File: src/rtl/nibble_add_seq.sv
// nibble_add_seq: adds two NIBBLES*4-bit operands one nibble per clock using a
// shared external 4-bit combinational adder, LSB nibble first.
// Ports:
//   clk, rst              clock; synchronous active-high reset
//   start                 request, sampled only while idle
//   op_a, op_b, cin_i     operands and carry-in, captured on accepted start
//   add_a, add_b, add_cin drive the shared adder (zero when not adding)
//   add_s, add_cout       adder results, same cycle
//   busy                  high while a request is in flight (RUN and DONE)
//   done                  one-cycle pulse when sum/cout_o are valid
//   sum, cout_o           result, held until the next accepted start
module nibble_add_seq #(
    parameter int unsigned NIBBLES = 4
) (
    input  logic                   clk,
    input  logic                   rst,
    input  logic                   start,
    input  logic [4*NIBBLES-1:0]   op_a,
    input  logic [4*NIBBLES-1:0]   op_b,
    input  logic                   cin_i,
    output logic [3:0]             add_a,
    output logic [3:0]             add_b,
    output logic                   add_cin,
    input  logic [3:0]             add_s,
    input  logic                   add_cout,
    output logic                   busy,
    output logic                   done,
    output logic [4*NIBBLES-1:0]   sum,
    output logic                   cout_o
);

    localparam int unsigned W     = 4 * NIBBLES;
    localparam int unsigned IDX_W = (NIBBLES > 1) ? $clog2(NIBBLES) : 1;

    typedef enum logic [1:0] {
        S_IDLE = 2'd0,
        S_RUN  = 2'd1,
        S_DONE = 2'd2
    } state_t;

    state_t             r_state;
    state_t             w_state_nxt;
    logic [IDX_W-1:0]   r_idx;
    logic               r_carry;
    logic [W-1:0]       r_a;
    logic [W-1:0]       r_b;
    logic [W-1:0]       r_sum;
    logic               r_cout;

    logic [IDX_W+1:0]   w_shift;
    logic [3:0]         w_nib_a;
    logic [3:0]         w_nib_b;
    logic               w_last;

    // Bit offset of the current nibble (idx*4)
    assign w_shift = {r_idx, 2'b00};
    assign w_nib_a = 4'(r_a >> w_shift);
    assign w_nib_b = 4'(r_b >> w_shift);
    assign w_last  = (r_idx == IDX_W'(NIBBLES - 1));

    // State register
    always_ff @(posedge clk) begin
        if (rst) begin
            r_state <= S_IDLE;
        end else begin
            r_state <= w_state_nxt;
        end
    end

    // Next-state and adder drive; adder inputs are quiet outside RUN
    always_comb begin
        w_state_nxt = r_state;
        add_a       = 4'd0;
        add_b       = 4'd0;
        add_cin     = 1'b0;
        case (r_state)
            S_IDLE: begin
                if (start) begin
                    w_state_nxt = S_RUN;
                end
            end
            S_RUN: begin
                add_a   = w_nib_a;
                add_b   = w_nib_b;
                add_cin = r_carry;
                if (w_last) begin
                    w_state_nxt = S_DONE;
                end
            end
            S_DONE: begin
                w_state_nxt = S_IDLE;
            end
            default: begin
                w_state_nxt = S_IDLE;
            end
        endcase
    end

    // Operand capture and nibble-serial accumulation
    always_ff @(posedge clk) begin
        if (rst) begin
            r_idx   <= '0;
            r_carry <= 1'b0;
            r_a     <= '0;
            r_b     <= '0;
            r_sum   <= '0;
            r_cout  <= 1'b0;
        end else begin
            case (r_state)
                S_IDLE: begin
                    if (start) begin
                        r_a     <= op_a;
                        r_b     <= op_b;
                        r_carry <= cin_i;
                        r_idx   <= '0;
                        r_sum   <= '0;
                        r_cout  <= 1'b0;
                    end
                end
                S_RUN: begin
                    // sum was cleared on start, so OR-ing each nibble in place is exact
                    r_sum   <= r_sum | (W'(add_s) << w_shift);
                    r_carry <= add_cout;
                    r_idx   <= r_idx + IDX_W'(1);
                    if (w_last) begin
                        r_cout <= add_cout;
                    end
                end
                default: begin
                end
            endcase
        end
    end

    assign busy   = (r_state == S_RUN) || (r_state == S_DONE);
    assign done   = (r_state == S_DONE);
    assign sum    = r_sum;
    assign cout_o = r_cout;

endmodule

File: config.mk
export PLATFORM = asap7
export DESIGN_NAME = nibble_add_seq
export DESIGN_NICKNAME = d
export VERILOG_FILES = /design/src/rtl/nibble_add_seq.sv
export SDC_FILE = /design/constraint.sdc
export NUM_CORES = 1
export LEC_CHECK = 0
export BUFFER_PORTS_ARGS = -buffer_cell BUFx4_ASAP7_75t_R
export CAP_MARGIN = 10
export CORE_ASPECT_RATIO = 0.75
export CORE_MARGIN = 1
export CORE_UTILIZATION = 40
export CORNER = TC
export DETAILED_ROUTE_END_ITERATION = 16
export SLEW_MARGIN = 10
export SYNTH_ARGS = -nofsm -noshare
export SYNTH_HDL_FRONTEND = slang
export SYNTH_SLANG_ARGS = --single-unit
File: constraint.sdc
# times in ps, capacitances in fF
create_clock -name clk -period 220 [get_ports clk]
set_input_delay 22 -clock clk [delete_from_list [all_inputs] [get_ports clk]]
set_output_delay 22 -clock clk [all_outputs]
set_load 1 [all_outputs]
After elaboration in Yosys (flattened, before gate mapping)
Index checks and enable logic that the tools add are counted.
{ "word_totals": {"input_bits": 41, "ramBits": 0, "romBits": 0, "word_cells": 39, "latchBits": 0, "out_inout_bits": 28, "n_memories": 0, "ff_bits": 54} }
{ "classes": {"order_cmp": 0, "shift": 3, "reduce_logical": 7, "n_bitwise": 1, "add_sub_neg": 1, "n_mul": 0, "mux": 15, "n_eq_ne": 5, "div_mod_pow": 0} }
{ "op_table": {"columns": ["op", "n"], "rows": [
  ["one-hot mux 16 bit (2 select lines)", 1],
  [">> shifter 16 x 4 -> 4 bit", 2],
  ["2-to-1 mux 16 bit", 1],
  ["bitwise OR 16 bit", 1],
  ["<< shifter 4 x 4 -> 16 bit", 1],
  ["2-to-1 mux 4 bit", 2],
  ["one-hot mux 2 bit (2 select lines)", 2],
  ["2-to-1 mux 2 bit", 3],
  ["AND reduction 2 bit", 3],
  ["== test 2 bit, second input constant", 2],
  ["2-to-1 mux 1 bit", 4],
  ["!= test 2 bit, second input constant", 2],
  ["one-hot mux 1 bit (2 select lines)", 2],
  ["AND reduction 3 bit", 1],
  ["adder 2 x 1 -> 2 bit, second input constant", 1],
  ["== test 2 x 1 -> 1 bit, second input constant", 1],
  ["zero test 2 bit", 1],
  ["nonzero test 2 bit", 1],
  ["logical OR 1 bit", 1]
]} }

Depth between registers and ports, before layout
Gate-level depths: netlist of the first run.
{ "logic_depth": {"ltp_word": 3, "depth_mapped": 5, "mapped_depth_nobuf": 3} }

Least setup slack after synthesis of the first run
No wires, ideal clock.
{ "synth_timing": {"path_type": "flip-flop to output port", "from": "reg r_idx[1]", "to": "out add_a[0]", "path_stages_with_launch": 6, "path_slack_ps": 24.5, "required_time_ps": 198.0, "n_path_buf": 2, "arrival_ps": 173.5, "path_cell_list": "DFFHQNx1 -> BUFx3 -> BUFx3 -> NAND2x1 -> OA211x2 -> OA21x2"} }
{ "synth_via": {"elab_chain_cells": 2} }
{ "synth_lines": {"columns": ["element", "line_no", "source"], "rows": [
  ["start, declared", "43", "logic [IDX_W-1:0] r_idx;"],
  ["start signal, assigned", "124", "r_idx <= r_idx + IDX_W'(1);"],
  [">> shifter 16 x 4 -> 4 bit", "57", "assign w_nib_a = 4'(r_a >> w_shift);"],
  ["2-to-1 mux 4 bit", "76", "case (r_state)"],
  ["end, declared", "21", "output logic [3:0] add_a,"]
]} }
Every way passes these cells.

Worst setup path after layout of the first run
{ "layout_timing": {"from": "reg r_idx[1]", "to": "out add_a[2]"} }
The elaborated chain is that of the path after synthesis.

==> results of run 1 <==
==> metal layers <==
metal / vias up / GRT usage / share of wire
M7: - / 0 / 0
M5: 0 / 0.0253 / 0.043
M6: 0 / 0 / 0
M3: 151 / 0.122 / 0.43
M1: 1200 / - / -
M4: 43 / 0.0303 / 0.081
M2: 1536 / 0.170 / 0.45
==> cell type report <==
class / instances / area, um^2
multi-input combinational: 176 / 18.1
tap: 60 / 1.75
timing repair buffer: 116 / 11.5
fill: 509 / 40.8
inverter: 39 / 1.74
sequential: 54 / 15.8
clock buffer: 8 / 0.904
==> cells in the final DEF, fill, tap and decap left out, types with 2 or more instances in the layout <==
| cell type | n |
|---|---|
| OR3x1 | 3 |
| OA21x2 | 25 |
| DFFHQNx1 | 53 |
| INVx1 | 37 |
| AND2x2 | 20 |
| AND4x1 | 5 |
| BUFx2 | 35 |
| AO21x1 | 2 |
| AOI21x1 | 2 |
| OA211x2 | 50 |
| BUFx4 | 73 |
| INVx2 | 2 |
| NAND2x1 | 49 |
| BUFx6f | 5 |
| BUFx3 | 7 |
| AND3x1 | 3 |
| AND5x1 | 12 |
==> power by group <==
group          internal, mW  switching, mW  leakage [nW]
sequential            0.311         0.0130          12.2
clock                0.0732         0.0912          1.11
combinational        0.0809         0.0546          36.2
total                 0.465          0.159          49.4
==> registers in the layout (all words and copies together) (netlist names) <==
name	flops
r_carry	1
r_idx	2
r_state	2
cout_o	1
r_b	16
r_a	16
sum	16
==> worst paths after layout <==
| kind | end | startpoint | depth (start not counted) | slack (ps) |
|---|---|---|---|---|
| worst min register to register | cout_o | cout_o | 2 | 71 |
| worst max register to register | r_a[5] | r_state[0] | 5 | 4 |
| worst min-delay path | r_state[0] | rst | 4 | 5 |
| worst max-delay path | add_a[2] | r_idx[1] | 5 | -61 |
==> cells by family after synthesis <==
family / count (synthesis) / synth area share
buffers and inverters: 67 / 0.109
AND/OR/NAND/NOR: 95 / 0.236
AO/OA/AOI/OAI: 81 / 0.240
flip-flops: 54 / 0.415
==> worst register-to-register path: stages (launching register included) <==
cell	delay, ps
DFFHQNx1	65
BUFx3	29
NAND3x2	26
BUFx24	38
NAND2x1	21
OA211x2	36
==> what timing repair did <==
item,4_1_cts,5_1_grt
hold buffers,34,0
setup endpoints to repair,11,25
setup buffers,1,0
resized for setup,1,0
cloned,0,1
endpoints found under the hold margin,33,0
==> results.tsv, run 1 <==
stage	metric	value	unit
placed_design	gpl congestion	0.545	
synthesis	cell taking the most area after synthesis	DFFHQNx1	
power	leakage power figure	49.4	nW
power	worst vdd ir	6620	uV
synthesis	most frequent cell after synthesis	DFFHQNx1	
global_route	total grt overflow	0	
layout	ant diodes	0	
worst_hold_path	worst hold path class	in2reg	
critical_path	CP Launch Type	register	
global_route	first-pass GRT wire length	1270	um
synthesis	ys flop type	DFFHQNx1	
run_status	status	finished, violations left	
timing	RSZ-0062 raised after global routing	yes	
critical_path	Critical Path RT	198	ps
clock_tree	Max clock buf depth	2	
synthesis	Syn Nets	338	
placed_design	PortBufs	68	
synthesis	Avg Synthesized Cell Area	0.128	um^2
detailed_routing	post-route M2 wirelength	357	um
synthesis	Syn Inst Count	297	
clock_tree	CTS tree	built	
timing	smallest hold slack	4.94	ps
detailed_routing	DRC violations left	0	
synthesis	sequential-to-total area share from yosys stat	0.415	
clock_tree	H-tree levels	2	
job	max_cap viols	0	
layout	share of cells above drive strength 1	0.573	
timing	Clock Skew	3.05	ps
synthesis	commonest cells in the netlist	DFFHQNx1, OA211x2, NAND2x1, INVx1, OA21x2	
critical_path	crit path max fanout	24	
floorplan	core region area	90.5	um^2
clock_tree	CTS Buf Count	5	
synthesis	Post-synth ARST share	0	
clock_tree	clock root cell	BUFx4	
detailed_routing	final wirelength	795	um
placed_design	placed cells	409	
detailed_routing	Final ANT Viol Nets	0	
run_status	failing checks	negative setup slack	
synthesis	Yosys cell types	21	
synthesis	Syn. warnings	1	
synthesis	synth top area cells	DFFHQNx1, OA211x2, NAND2x1	
synthesis	Yosys reg bits	54	
global_route	Tot GR Track Use	0.0706	
timing	slew margin rel.	0.791	
timing	Fin Setup TNS	-566	ps
floorplan	Die W	13.2	um
placed_design	dpl hpwl	524	um
timing	Fin. Hold Viols	0	
clock_tree	clk slew on worst S/H paths	28	ps
clock_tree	Worst-Skew Late Latency	58	ps
critical_path	Crit Path Category	reg2out	
layout	Layout area overhead	31.1	%
critical_path	CP endpoint kind	output port	
synthesis	synthesized area	37.9	um^2
timing	Max Slew Vio Count	0	
floorplan	Die ar.	138	um^2
timing	Tcrit/Tclk final	1.28	
timing	Highest Clock Rate	3560	MHz
layout	design area	49.7	um^2
floorplan	Die Ht	10.4	um
timing	Tightest Pin Transition	66.9	ps
critical_path	CP top delay family	flip-flops	
critical_path	crit-path max cell delay	66	ps
global_route	vias in the first global route	2794	
critical_path	Buffers & Inverters on Critical Path	2	
floorplan	placement row count	30	
detailed_routing	Via Count	2930	
timing	setup ws final	-60.7	ps
critical_path	crit-path cells	BUFx6f, NAND2x1, OA211x2, OA21x2, BUFx4	
timing	endpoints failing setup	11	
layout	non-filler cells, final	453	
power	Pwr Density	12500	nW/um^2
detailed_routing	M3 wire len	339	um
critical_path	critical path arrival	259	ps
detailed_routing	drt first pass iters	3	
detailed_routing	Iteration-0 DRC Markers	57	
layout	net count reported at finish	433	
placed_design	area of placed instances	45.9	um^2
critical_path	CP max stage cell	DFFHQNx2	
global_route	largest net degree at the start of global routing	62	
placed_design	dpl ws	4.70	ps
synthesis	Yosys top cell area share	0.415	
clock_tree	Sink Count	54	
timing	crit path time final	281	ps
detailed_routing	via-per-instance ratio	6.47	
floorplan	I/O pins	69	
floorplan	Initial Util	0.419	
detailed_routing	routed len/inst	1.75	um
layout	Layout Utilization	0.549	
power	Tot Pwr	0.624	mW
detailed_routing	M4 routed WL	64	um
Note: power is estimated with default switching activity, not from simulation.
==> run 2, diff against run 1 <==
--- a/config.mk
+++ b/config.mk
@@ -5,6 +5,7 @@
 export SDC_FILE = /design/constraint.sdc
 export NUM_CORES = 1
 export LEC_CHECK = 0
+export ABC_AREA = 1
 export BUFFER_PORTS_ARGS = -buffer_cell BUFx4_ASAP7_75t_R
 export CAP_MARGIN = 10
 export CORE_ASPECT_RATIO = 0.75
==> run 2 against run 1 <==
Against the previous run: the run still ends with negative setup slack unresolved; highest routed layer unchanged; hold slack got worse by 4.2 ps; sequential share of layout area decreased by 5.9 points; global-route usage increased by 0.15 points; register-to-register slack got worse by 20 ps; first-iteration DRC count decreased by 26%; setup slack improved by 9.5 ps; synthesized area increased by 16%; via count increased by 15%; largest cell class unchanged; non-clock buffer count increased by 30; critical endpoint is now add_b[2]; fmax increased by 3.5%; synthesized cell count increased by 23%.
==> results.tsv, run 2 <==
stage	metric	value	unit	change
run_status	failing checks	negative setup slack		unchanged
critical_path	CP Launch Type	register		unchanged
placed_design	gpl congestion	0.512		was 0.545
synthesis	Yosys top cell area share	0.359		was 0.415
critical_path	crit-path max cell delay	78	ps	was 66 ps
synthesis	synth top area cells	DFFHQNx1, OAI21x1, AOI21x1		was DFFHQNx1, OA211x2, NAND2x1
clock_tree	Sink Count	54		unchanged
floorplan	I/O pins	69		unchanged
synthesis	Post-synth ARST share	0		unchanged
layout	non-filler cells, final	564		was 453
detailed_routing	Iteration-0 DRC Markers	42		was 57
floorplan	core region area	107	um^2	was 90.5 um^2
critical_path	CP top delay family	flip-flops		unchanged
synthesis	synthesized area	43.9	um^2	was 37.9 um^2
clock_tree	clock root cell	BUFx4		unchanged
timing	endpoints failing setup	59		was 11
detailed_routing	final wirelength	946	um	was 795 um
worst_hold_path	worst hold path class	in2reg		unchanged
layout	FILL cells	612		was 509
detailed_routing	DRC violations left	0		unchanged
synthesis	commonest cells in the netlist	INVx1, DFFHQNx1, OAI21x1, AOI21x1, NAND2x1		was DFFHQNx1, OA211x2, NAND2x1, INVx1, OA21x2
floorplan	Initial Util	0.409		was 0.419
synthesis	most frequent cell after synthesis	INVx1		was DFFHQNx1
detailed_routing	drt first pass iters	2		was 3
detailed_routing	Via Count	3381		was 2930
layout	Layout Utilization	0.570		was 0.549
critical_path	Critical Path RT	198	ps	about the same
power	Tot Pwr	0.718	mW	was 0.624 mW
global_route	Tot GR Track Use	0.0721		was 0.0706
critical_path	CP max stage cell	DFFHQNx2		unchanged
layout	Layout area overhead	39.3	%	was 31.1%
placed_design	dpl hpwl	606	um	was 524 um
power	switching share of power	0.299		was 0.254
run_status	status	finished, violations left		unchanged
timing	Clock Skew	3.35	ps	was 3.05 ps
critical_path	crit-path cells	BUFx12f, BUFx3, NAND2x1, AO21x1, AOI21x1, BUFx4f		was BUFx6f, NAND2x1, OA211x2, OA21x2, BUFx4
synthesis	Yosys reg bits	54		unchanged
floorplan	Die ar.	156	um^2	was 138 um^2
synthesis	Syn. warnings	1		unchanged
timing	Highest Clock Rate	3690	MHz	was 3560 MHz
synthesis	Avg Synthesized Cell Area	0.120	um^2	was 0.128 um^2
global_route	largest net degree at the start of global routing	34		was 62
synthesis	Yosys cell types	22		was 21
timing	slew margin rel.	0.829		was 0.791
global_route	vias in the first global route	3142		was 2794
timing	Tcrit/Tclk final	1.23		was 1.28
timing	crit path time final	271	ps	was 281 ps
timing	Tightest Pin Transition	54.8	ps	was 66.9 ps
layout	most common cell after layout, fill and taps aside	INVx1		was BUFx4
floorplan	Die W	14.1	um	was 13.2 um
synthesis	ys flop type	DFFHQNx1		unchanged
synthesis	sequential-to-total area share from yosys stat	0.359		was 0.415
power	leakage power figure	60.3	nW	was 49.4 nW
detailed_routing	routed len/inst	1.68	um	was 1.75 um
timing	setup ws final	-51.2	ps	was -60.7 ps
power	Flop pwr share	0.444		was 0.519
timing	RSZ-0062 raised after global routing	yes		unchanged
layout	net count reported at finish	538		was 433
critical_path	Buffers & Inverters on Critical Path	3		was 2
layout	most frequent cells in the layout	INVx1, BUFx4, DFFHQNx1		was BUFx4, DFFHQNx1, OA211x2
layout	multi-input logic area	21.6	um^2	was 18.1 um^2
detailed_routing	Final ANT Viol Nets	0		unchanged
power	Gate power share	0.326		was 0.217
layout	Reg area	15.8	um^2	unchanged
synthesis	Syn Nets	406		was 338
clock_tree	CTS Buf Count	5		unchanged
detailed_routing	via-per-instance ratio	5.99		was 6.47
timing	Max Slew Vio Count	0		unchanged
critical_path	CP endpoint kind	output port		unchanged
job	max_cap viols	0		unchanged
clock_tree	CTS tree	built		unchanged
placed_design	PortBufs	68		unchanged
global_route	total grt overflow	0		unchanged
clock_tree	H-tree levels	2		unchanged
power	worst vdd ir	4000	uV	was 6620 uV
power	clock power share	0.230		was 0.264
synthesis	Syn Inst Count	365		was 297
critical_path	Crit Path Category	reg2out		unchanged
layout	ant diodes	0		unchanged
placed_design	placed cells	490		was 409
placed_design	dpl ws	1.53	ps	was 4.70 ps
power	Pwr Density	11700	nW/um^2	was 12500 nW/um^2
clock_tree	Max clock buf depth	2		unchanged
timing	Fin. Hold Viols	0		unchanged
floorplan	Die Ht	11.1	um	was 10.4 um
critical_path	critical path arrival	249	ps	was 259 ps
critical_path	crit path max fanout	3		was 24
synthesis	cell taking the most area after synthesis	DFFHQNx1		unchanged
layout	share of cells above drive strength 1	0.412		was 0.573
power	Internal	0.503	mW	was 0.465 mW
floorplan	placement row count	33		was 30
clock_tree	Worst-Skew Late Latency	59	ps	was 58 ps
global_route	first-pass GRT wire length	1450	um	was 1270 um
power	Net Sw Power	0.215	mW	was 0.159 mW
clock_tree	clk slew on worst S/H paths	31	ps	was 28 ps
## run 2: cell count changes in the layout (fill, tap and decap cells not counted), sizes merged, moves of 3 or more
cell and change:
OAI21 +52, INV +51, OA211 -50, AOI21 +48, BUF +30, NAND2 -22
AO21 +15, AND5 -12, NOR3 +8, OA21 -7, NOR2 +6, AND4 -5
OR3 -3
## run 2: kinds of logic after synthesis
family / count (synthesis) / synth area share
AOI/OAI and AO/OA: 137 / 0.347
buffers and inverters: 111 / 0.153
and+or+nand+nor: 63 / 0.142
DFF: 54 / 0.359
## run 2: routing by layer
| metal | track usage | up-vias | wire [um] |
|---|---|---|---|
| M7 | 0 | - | 0 |
| M2 | 0.175 | 1800 | 413 |
| M5 | 0.0208 | 0 | 34 |
| M1 | - | 1393 | - |
| M4 | 0.0273 | 42 | 75 |
| M6 | 0 | 0 | 0 |
| M3 | 0.131 | 146 | 423 |
## run 2: per-stage QoR
| step | cell area (um^2) | hold slack [ps] | setup TNS [ps] |
|---|---|---|---|
| floorplan | 43.9 | 26.6 | 0 |
| global placement | 51.8 | 51.8 | 0 |
| detailed placement | 51.8 | 52.3 | 0 |
| CTS | 57.6 | 0.372 | -507 |
| global route | 61.1 | 0.148 | -1370 |
| finish | 61.1 | 0.762 | -925 |
## run 2: path summary, 6_finish.rpt
kind	slack (ps)	cells after the start	from	endpoint
setup / recovery	-51	6	r_idx[0]	add_b[2]
hold / removal	0.8	4	op_b[11]	r_b[11]
setup reg to reg	-17	8	r_state[1]	r_b[12]
hold reg to reg	52	1	cout_o	cout_o
## run 2: layout make-up
| class | instances | area share |
|---|---|---|
| Multi-Input combinational cell | 200 | 0.354 |
| Timing Repair Buffer | 146 | 0.273 |
| Sequential cell | 54 | 0.258 |
| Inverter | 88 | 0.0656 |
| Tap cell | 66 | 0.0315 |
| Clock buffer | 8 | 0.0148 |
| Timing Repair inverter | 2 | 0.00358 |
## run 2: power groups by stage
stage	registers (mW)	logic [mW]	clock network, mW
after global routing	0.319	0.246	0.178
after global placement	0.330	0.176	0
after detailed placement	0.330	0.177	0
after floorplan	0.329	0.143	0
after CTS	0.318	0.209	0.169
final	0.318	0.234	0.165
## run 2: what timing repair did
item / CTS / global route
resized for setup: 36 / 27
setup endpoints to repair: 11 / 59
pin swaps: 17 / 39
gates cloned: 3 / 7
hold endpoints to repair: 40 / 7
setup buffers: 12 / 5
hold buffers: 33 / 7
## run 2: worst reg2reg max path: stages, from the launching register on
cell,delay [ps]
DFFHQNx1,67
BUFx3,29
BUFx6f,18
NAND2x2,10
NOR2x2,22
BUFx6f,27
BUFx12f,24
OAI21x1,12
AOI21x1,15
==> run 3, diff against run 2 <==
--- a/config.mk
+++ b/config.mk
@@ -10,7 +10,7 @@
 export CAP_MARGIN = 10
 export CORE_ASPECT_RATIO = 0.75
 export CORE_MARGIN = 1
-export CORE_UTILIZATION = 40
+export CORE_UTILIZATION = 35
 export CORNER = TC
 export DETAILED_ROUTE_END_ITERATION = 16
 export SLEW_MARGIN = 10
==> run 3 against run 2 <==
Against the previous run: the flow still finishes with violations (negative setup slack); clock-buffer cell count down 1; hold slack better by 1.2 ps; sequential share of layout area up 0.91 points; clock power down 15%; via count down 1.9%; setup slack better by 4.0 ps; sequential power about the same; first-iteration DRC count down 55%.
==> results.tsv, run 3 (synthesized netlist as in run 2, its figures left out) <==
stage	metric	value	unit	change
critical_path	critical register-to-register path startpoint	r_state[1]		unchanged
layout	ant diodes	0		unchanged
critical_path	r2r setup slk	5	ps	was -17 ps
critical_path	Critical Path RT	198	ps	about the same
placed_design	gpl congestion	0.516		was 0.512
critical_path	crit-path cells	BUFx6f, INVx8, NAND2x1, AO21x1, AOI21x1, BUFx4f		was BUFx12f, BUFx3, NAND2x1, AO21x1, AOI21x1, BUFx4f
floorplan	I/O pins	69		unchanged
critical_path	crit path max fanout	8		was 3
floorplan	Die ar.	175	um^2	was 156 um^2
detailed_routing	DRC violations left	0		unchanged
timing	Highest Clock Rate	3740	MHz	was 3690 MHz
clock_tree	Max clock buf depth	2		unchanged
critical_path	Crit Path Category	reg2out		unchanged
critical_path	critical path startpoint	r_idx[0]		unchanged
clock_tree	CTS tree	built		unchanged
critical_path	reg2reg end	r_a[7]		was r_b[12]
job	max_cap viols	0		unchanged
timing	Tightest Pin Transition	52.5	ps	was 54.8 ps
timing	Clock Skew	3.39	ps	was 3.35 ps
critical_path	CP max stage cell	DFFHQNx2		unchanged
power	worst vdd ir	3420	uV	was 4000 uV
layout	net count reported at finish	533		was 538
detailed_routing	Final ANT Viol Nets	0		unchanged
critical_path	crit-path max cell delay	73	ps	was 78 ps
layout	share of cells above drive strength 1	0.409		was 0.412
clock_tree	Sink Count	54		unchanged
placed_design	dpl hpwl	640	um	was 606 um
layout	multi-input logic area	22.0	um^2	was 21.6 um^2
global_route	first-pass GRT wire length	1440	um	was 1450 um
clock_tree	H-tree levels	2		unchanged
critical_path	CP endpoint kind	output port		unchanged
critical_path	Worst path depth	6		unchanged
floorplan	Initial Util	0.361		was 0.409
detailed_routing	final wirelength	951	um	was 946 um
clock_tree	CTS Buf Count	5		unchanged
critical_path	worst reg-to-reg path cell count	7		was 8
timing	endpoints failing setup	10		was 59
detailed_routing	via-per-instance ratio	5.90		was 5.99
clock_tree	Worst-Skew Late Latency	59	ps	about the same
global_route	total grt overflow	0		unchanged
placed_design	PortBufs	68		unchanged
power	leakage power figure	55.8	nW	was 60.3 nW
detailed_routing	drt first pass iters	3		was 2
clock_tree	clk slew on worst S/H paths	29	ps	was 31 ps
critical_path	CP top delay family	flip-flops		unchanged
floorplan	placement row count	35		was 33
floorplan	Die Ht	11.7	um	was 11.1 um
run_status	status	finished, violations left		unchanged
critical_path	CP Launch Type	register		unchanged
layout	most common cell after layout, fill and taps aside	INVx1		unchanged
placed_design	dpl ws	5.02	ps	was 1.53 ps
floorplan	Die W	14.9	um	was 14.1 um
timing	Tcrit/Tclk final	1.21		was 1.23
timing	Max Slew Vio Count	0		unchanged
critical_path	Buffers & Inverters on Critical Path	3		unchanged
global_route	Tot GR Track Use	0.0638		was 0.0721
floorplan	core region area	121	um^2	was 107 um^2
detailed_routing	Via Count	3316		was 3381
run_status	failing checks	negative setup slack		unchanged
timing	crit path time final	267	ps	was 271 ps
timing	Fin Setup TNS	-406	ps	was -925 ps
clock_tree	clock root cell	BUFx4		unchanged
detailed_routing	Iteration-0 DRC Markers	19		was 42
power	Pwr Density	11500	nW/um^2	was 11700 nW/um^2
critical_path	Worst Setup EP	add_a[3]		was add_b[2]
layout	Reg area	15.8	um^2	unchanged
critical_path	critical path arrival	245	ps	was 249 ps
layout	most frequent cells in the layout	INVx1, BUFx4, DFFHQNx1		unchanged
timing	RSZ-0062 raised after global routing	yes		unchanged
global_route	largest net degree at the start of global routing	20		was 34
timing	setup ws final	-47.2	ps	was -51.2 ps
detailed_routing	routed len/inst	1.69	um	was 1.68 um
worst_hold_path	worst hold path class	in2reg		unchanged
global_route	vias in the first global route	3098		was 3142
layout	Layout area overhead	34.5	%	was 39.3%
layout	FILL cells	651		was 612
timing	Fin. Hold Viols	0		unchanged
timing	slew margin rel.	0.836		was 0.829
## run 3: final cells by class
| class | count | area share |
|---|---|---|
| Timing Repair Buffer | 139 | 0.242 |
| Tap cell | 70 | 0.0346 |
| Inverter | 88 | 0.0677 |
| Clock buffer | 7 | 0.0111 |
| Sequential cell | 54 | 0.267 |
| Multi-Input combinational cell | 202 | 0.373 |
| Timing Repair inverter | 2 | 0.00420 |
## run 3: report_power, final
| part | switching, mW | internal [mW] |
|---|---|---|
| clock network | 0.0892 | 0.0506 |
| logic | 0.114 | 0.105 |
| registers | 0.00671 | 0.312 |
| total | 0.210 | 0.467 |
## run 3: worst min-delay path by stage
stage             start       to  slack (ps)  cells after the start
6_report        op_b[4]   r_b[4]           2                      4
2_1_floorplan   op_a[1]   r_a[1]          27                      2
5_1_grt         op_a[1]   r_a[1]         0.2                      4
3_5_place_dp    op_a[1]   r_a[1]          53                      3
4_1_cts        op_b[15]  r_b[15]         0.6                      4
3_3_place_gp    op_a[9]   r_a[9]          52                      3
## run 3: per-stage QoR
step | cell area [um^2] | cells | utilization | hold slack, ps | power [mW]
2_1_floorplan | 43.9 | 365 | - | 26.6 | 0.472
3_3_place_gp | 52.1 | 497 | 0.429 | 52.3 | 0.508
3_5_place_dp | 52.1 | 497 | 0.429 | 52.7 | 0.509
4_1_cts | 57.5 | 549 | 0.473 | 0.620 | 0.673
5_1_grt | 59.0 | 562 | 0.486 | 0.221 | 0.699
6_report | 59.0 | 562 | 0.486 | 2.01 | 0.677
## run 3: layer usage
| metal | part of all wire | routed length, um | global-route usage | up-vias |
|---|---|---|---|---|
| M7 | 0 | 0 | 0 | - |
| M6 | 0 | 0 | 0 | 0 |
| M5 | 0.038 | 36 | 0.0173 | 0 |
| M4 | 0.076 | 72 | 0.0241 | 40 |
| M3 | 0.41 | 391 | 0.111 | 141 |
| M2 | 0.47 | 451 | 0.161 | 1751 |
| M1 | - | - | - | 1384 |
## run 3: worst register-to-register path, stage delays in order, from the launching register on
cell,delay (ps)
DFFHQNx1,66
BUFx3,30
NAND2x2,19
BUFx3,26
NOR2x2,16
BUFx3,21
OAI21x1,10
AOI21x1,14
## run 3: what timing repair did
item | CTS | global route
endpoints found under the setup margin | 10 | 50
endpoints found under the hold margin | 40 | 3
pin swaps | 21 | 19
gates resized for setup | 34 | 15
cloned | 3 | 7
hold buffers | 33 | 3
setup buffers | 9 | 4
